[src/rtl/base_deserializer.sv]
// -----------------------------------------------------------------------------
// base_deserializer
//   Receive side of the serializer link. ser_clock and ser_data are
//   oversampled in the system clock domain, rising edges of the synchronized
//   ser_clock shift ser_data in LSB-first, and each completed frame is offered
//   on a one-entry valid/ready buffer.
//
// Ports
//   clock, reset_n   system clock (rising edge) and async active-low reset
//   ser_clock        serial bit clock, asynchronous to clock
//   ser_data         serial data, valid at ser_clock rising edge
//   enable           receive enable; low aborts a partial frame
//   clear_err        pulse; clears overrun and frame_error
//   par_data, valid  output buffer (par_data holds after consumption)
//   ready            downstream accepts when valid & ready
//   busy             a frame is partially received
//   overrun          sticky; a completed frame was dropped (buffer full)
//   frame_error      sticky; a partial frame was discarded by timeout
// -----------------------------------------------------------------------------
module base_deserializer #(
    parameter int DATA_WIDTH  = 8,
    parameter int SYNC_STAGES = 2,
    parameter int TIMEOUT     = 1024
) (
    input  logic                  clock,
    input  logic                  reset_n,
    input  logic                  ser_clock,
    input  logic                  ser_data,
    input  logic                  enable,
    input  logic                  clear_err,
    output logic [DATA_WIDTH-1:0] par_data,
    output logic                  valid,
    input  logic                  ready,
    output logic                  busy,
    output logic                  overrun,
    output logic                  frame_error
);
    localparam int CNT_W = $clog2(DATA_WIDTH) + 1;
    // TIMEOUT-1 always fits in clog2(TIMEOUT) bits
    localparam int TMO_W = $clog2(TIMEOUT);

    localparam logic [0:0] ST_IDLE  = 1'b0;
    localparam logic [0:0] ST_SHIFT = 1'b1;

    localparam logic [CNT_W-1:0] LAST_CNT = CNT_W'(DATA_WIDTH - 1);
    localparam logic [TMO_W-1:0] TMO_MAX  = TMO_W'(TIMEOUT - 1);

    logic [SYNC_STAGES-1:0] sclk_sync_q, sclk_sync_d;
    logic [SYNC_STAGES-1:0] sdat_sync_q, sdat_sync_d;
    logic                   sclk_prev_q, sclk_prev_d;
    logic [0:0]             state_q, state_d;
    logic [DATA_WIDTH-1:0]  shift_q, shift_d;
    logic [CNT_W-1:0]       cnt_q, cnt_d;
    logic [TMO_W-1:0]       tmo_q, tmo_d;
    logic [DATA_WIDTH-1:0]  par_q, par_d;
    logic                   valid_q, valid_d;
    logic                   overrun_q, overrun_d;
    logic                   ferr_q, ferr_d;

    logic                   sclk_s;
    logic                   sample;
    logic                   edge_det;
    logic                   done;
    logic [DATA_WIDTH-1:0]  shift_in;

    assign sclk_s   = sclk_sync_q[SYNC_STAGES-1];
    assign sample   = sdat_sync_q[SYNC_STAGES-1];
    // Edge detection runs regardless of enable, so a ser_clock already high
    // when enable rises does not look like a fresh edge.
    assign edge_det = sclk_s & ~sclk_prev_q;
    assign shift_in = {sample, shift_q[DATA_WIDTH-1:1]};

    always_comb begin
        sclk_sync_d = {sclk_sync_q[SYNC_STAGES-2:0], ser_clock};
        sdat_sync_d = {sdat_sync_q[SYNC_STAGES-2:0], ser_data};
        sclk_prev_d = sclk_s;
        state_d     = state_q;
        shift_d     = shift_q;
        cnt_d       = cnt_q;
        tmo_d       = tmo_q;
        par_d       = par_q;
        valid_d     = valid_q;
        // A set event below overrides the clear.
        overrun_d   = overrun_q & ~clear_err;
        ferr_d      = ferr_q & ~clear_err;
        done        = 1'b0;

        case (state_q)
            ST_IDLE: begin
                if (enable && edge_det) begin
                    shift_d = shift_in;
                    cnt_d   = CNT_W'(1);
                    tmo_d   = '0;
                    state_d = ST_SHIFT;
                end
            end
            ST_SHIFT: begin
                if (!enable) begin
                    state_d = ST_IDLE;
                    cnt_d   = '0;
                    tmo_d   = '0;
                end else if (edge_det) begin
                    // An edge beats a simultaneous timeout.
                    shift_d = shift_in;
                    tmo_d   = '0;
                    if (cnt_q == LAST_CNT) begin
                        done    = 1'b1;
                        cnt_d   = '0;
                        state_d = ST_IDLE;
                    end else begin
                        cnt_d = cnt_q + CNT_W'(1);
                    end
                end else if (tmo_q == TMO_MAX) begin
                    ferr_d  = 1'b1;
                    cnt_d   = '0;
                    tmo_d   = '0;
                    state_d = ST_IDLE;
                end else begin
                    // Only incremented below TMO_MAX, so it never wraps.
                    tmo_d = tmo_q + TMO_W'(1);
                end
            end
            default: state_d = ST_IDLE;
        endcase

        // Output buffer: a completed frame may enter in the same cycle the
        // current entry is consumed.
        if (done && (!valid_q || ready)) begin
            par_d   = shift_in;
            valid_d = 1'b1;
        end else if (done) begin
            overrun_d = 1'b1;
        end else if (valid_q && ready) begin
            valid_d = 1'b0;
        end
    end

    always_ff @(posedge clock or negedge reset_n) begin
        if (!reset_n) begin
            sclk_sync_q <= '0;
            sdat_sync_q <= '0;
            sclk_prev_q <= 1'b0;
            state_q     <= ST_IDLE;
            shift_q     <= '0;
            cnt_q       <= '0;
            tmo_q       <= '0;
            par_q       <= '0;
            valid_q     <= 1'b0;
            overrun_q   <= 1'b0;
            ferr_q      <= 1'b0;
        end else begin
            sclk_sync_q <= sclk_sync_d;
            sdat_sync_q <= sdat_sync_d;
            sclk_prev_q <= sclk_prev_d;
            state_q     <= state_d;
            shift_q     <= shift_d;
            cnt_q       <= cnt_d;
            tmo_q       <= tmo_d;
            par_q       <= par_d;
            valid_q     <= valid_d;
            overrun_q   <= overrun_d;
            ferr_q      <= ferr_d;
        end
    end

    assign par_data    = par_q;
    assign valid       = valid_q;
    assign busy        = (state_q == ST_SHIFT);
    assign overrun     = overrun_q;
    assign frame_error = ferr_q;

endmodule
[config.mk]
export PLATFORM = asap7
export DESIGN_NAME = base_deserializer
export DESIGN_NICKNAME = d
export VERILOG_FILES = /design/src/rtl/base_deserializer.sv
export SDC_FILE = /design/constraint.sdc
export NUM_CORES = 1
export LEC_CHECK = 0
export ABC_CLOCK_PERIOD_IN_PS = 160
export BUFFER_PORTS_ARGS = -buffer_cell BUFx2_ASAP7_75t_R
export CAP_MARGIN = 15
export CORE_MARGIN = 1.2
export CORE_UTILIZATION = 40
export CORNER = BC
export DETAILED_ROUTE_END_ITERATION = 8
export PLACE_DENSITY = 0.71
export SLEW_MARGIN = 10
export SYNTH_ARGS = -nofsm -noshare
export SYNTH_HDL_FRONTEND = slang
export SYNTH_SLANG_ARGS = --single-unit
[constraint.sdc]
# times in ps, capacitances in fF
create_clock -name clock -period 160 [get_ports clock]
set_input_delay 32 -clock clock [delete_from_list [all_inputs] [get_ports clock]]
set_output_delay 32 -clock clock [all_outputs]
set_load 1 [all_outputs]
==> flow_summary.ini <==
[power_and_ir_drop]
ir_drop_uv = 4171
p_sw_frac = 0.3216
pwr-share-seq = 0.531
power_uw = 594.1
power_leakage_uw = 0.01903
power_density_nw_per_um2 = 17390
power.switching_uw = 191.0
pwr-share-clk = 0.295
combPwrFrac = 0.174
p_int_uw = 403.1

[yosys]
post-synth-top-area-fraction = 0.5489
synthTopCellsByArea = DFFASRHQNx1 55%, AOI21x1 7.1%, INVx1 4.3%, AND4x1 3.9%, AND2x2 3.7%
yosysMostFrequentCell = DFFASRHQNx1
synth_ff_type = DFFASRHQNx1
ys_seq_area_frac = 0.5489
synthCells = 169
syn-cell-area_sq_um = 26.24
avgSynthCellArea_sq_um = 0.1553
ys_warn_count = 1
synth_async_sr_flop_share = 1.000
ys_ff_latch = 38
yosysTopAreaCell = DFFASRHQNx1
netlist_top_cells_count = 38 x DFFASRHQNx1, 26 x INVx1, 16 x AOI21x1, 11 x AND2x2, 10 x AND4x1
ys_types = 27

[grt]
grt_usage = 0.04802
grt_max_degree = 39
grt_pass1_wl_um = 698
grt-ovfl-total = 0
grt_pass1_vias = 1571

[worst_setup_path]
crit_path_start_kind = register
startpoint = tmo_q[2]
r2r_start = tmo_q[2]
endpoint_kind = register
cp_max_fo = 6
worstPathRequired_ps = 186
crit_type = reg2reg
arrival_ps = 199

[finish]
layout.nets = 265
area_delta_synth_final_pct = 30.17
drive_above_1_share = 0.3707
n_antenna_cell = 0
final_design_area_no_fill_sq_um = 34.16
utilization = 0.5422

[min_path]
hold_path.startpoint = clear_err
hold_class = in2reg

[place]
placed_area_sq_um = 32.56
port_buffers = 18
hpwl_um = 313.7
place_congestion = 0.5432

[floorplan]
die_w_um = 10.50
core_sq_um = 63.00
core.rowCount = 29
start_util = 0.4166
ios = 19
die_h_um = 10.50
dieArea_sq_um = 110.3

[timing]
finalSetupViolCount = 8
worst_slew_pin_slew_ps = 122.8
clock-skew-final_ps = 2.958
finalHoldViolCount = 0
period_needed_ps = 173.0
rsz0062_at_grt = yes
fin_crit_sh = 1.081
relSlewSlack = 0.6161
slew_violations = 0
fmaxAchievable_mhz = 5780
timing.final.ws_setup_ps = -13.00

[clocking]
h-tree-depth = 2
cts-buffers-inserted = 5
clkSinkCount = 38
clock_latency_ps = 38
clk_pin_slew_ps = 24
cts_max_path_buffers = 2
cts_tree = built
root_buffer = BUFx2

[status]
failed_checks = setup timing
status = complete, but fails checks

[routing]
via_per_inst = 5.593
via_count = 1773
drt-total-wl_um = 411
ant_nets = 0
dr.pass1.iters = 3
routedWlPerCell_um = 1.297
drt-initial-drc-count = 21
drc_errors = 0

[run]
max-cap-violations = 0
state kept, by name (all words and copies together), names as in the netlist:
signal       flops
tmo_q           10
par_data         8
shift_q          7
cnt_q            4
sclk_sync_q      2
sdat_sync_q      2
busy             1
frame_error      1
overrun          1
sclk_prev_q      1
valid            1
repair_timing:
| action | 4_1_cts | 5_1_grt |
|---|---|---|
| pin swaps | 1 | 2 |
| setup endpoints to repair | 20 | 11 |
| setup buffers | 3 | 2 |
| gates resized for setup | 2 | 4 |
| hold endpoints to repair | 4 | 2 |
| hold buffers | 3 | 2 |
power groups by stage:
stage	clock network (uW)	registers (uW)	logic, uW
global route	190	318	109
CTS	180	315	102
floorplan	0	329	59.4
finish	176	315	103
global placement	0	324	97.9
detailed placement	0	325	98.4
routing by layer:
layer / global-route usage / up-vias / routed length [um] / part of all wire
M1: - / 710 / - / -
M2: 0.1125 / 986 / 168 / 0.41
M3: 0.09121 / 64 / 204 / 0.50
M4: 0.01425 / 13 / 24 / 0.058
M5: 0.01743 / 0 / 13 / 0.032
M6: 0 / 0 / 0 / 0
M7: 0 / - / 0 / 0
cell families (layout without fill, tap and decap cells):
family                 Yosys count  in the layout  share of synthesized area
other                            1             38                   0.001667
AO/OA/AOI/OAI                   45             45                     0.1983
AND/OR/NAND/NOR                 52             52                     0.1878
flip-flops                      38             38                     0.5489
buffers and inverters           33             86                    0.06333
through the flow:
| stage | setup TNS (ps) | std cells | worst slack (ps) | hold slack, ps |
|---|---|---|---|---|
| final | -57.37 | 317 | -13.00 | 9.191 |
| after global routing | -89.97 | 317 | -16.49 | 7.592 |
| after CTS | -62.41 | 313 | -12.53 | 0.9028 |
| after detailed placement | -42.02 | 299 | -10.47 | 31.37 |
| after global placement | -34.98 | 299 | -9.277 | 30.95 |
| after floorplan | -167.1 | 206 | -23.91 | 15.10 |
critical path: stages (launching register included):
cell         delay (ps)
DFFASRHQNx1          46
OR4x2                35
BUFx4f               17
OR3x4                34
OAI21x1               9
OA211x2              20
final cells by class:
cell class                 count  area (sq um)
clock buffer                   7        0.5103
clock inverter                 1       0.07290
fill                         367         28.84
inverter                      26         1.152
multi-input combinational     97         10.29
sequential                    38         14.41
tap                           58         1.691
tie                           38         1.662
timing repair buffer          52         4.374
path summary, 6_finish.rpt:
kind | slack [ps] | cells after the start | endpoint
hold reg to reg | 31 | 1 | sclk_sync_q[1]
hold / removal | 9 | 3 | overrun
setup reg to reg | -13 | 5 | tmo_q[6]
setup / recovery | -13 | 5 | tmo_q[6]
min in group asynchronous | 11 | 1 | par_data[5]
max in group asynchronous | 121 | 1 | cnt_q[2]
placed cells by master, fill, tap and decap left out, types with 2 or more instances in the layout:
cell type,n
OAI21x1,5
AOI21x1,16
AO21x1,6
OA21x2,6
OR2x2,5
OR3x1,3
OR4x1,4
AND4x1,9
AND2x2,11
AND3x1,4
BUFx3,27
OAI22x1,3
AO32x1,2
NOR2x1,5
BUFx2,29
DFFASRHQNx1,38
INVx1,25
NAND2x1,5
BUFx6f,2
TIEHIx1,38
OA211x2,4
(Power assumes the default switching activity.)
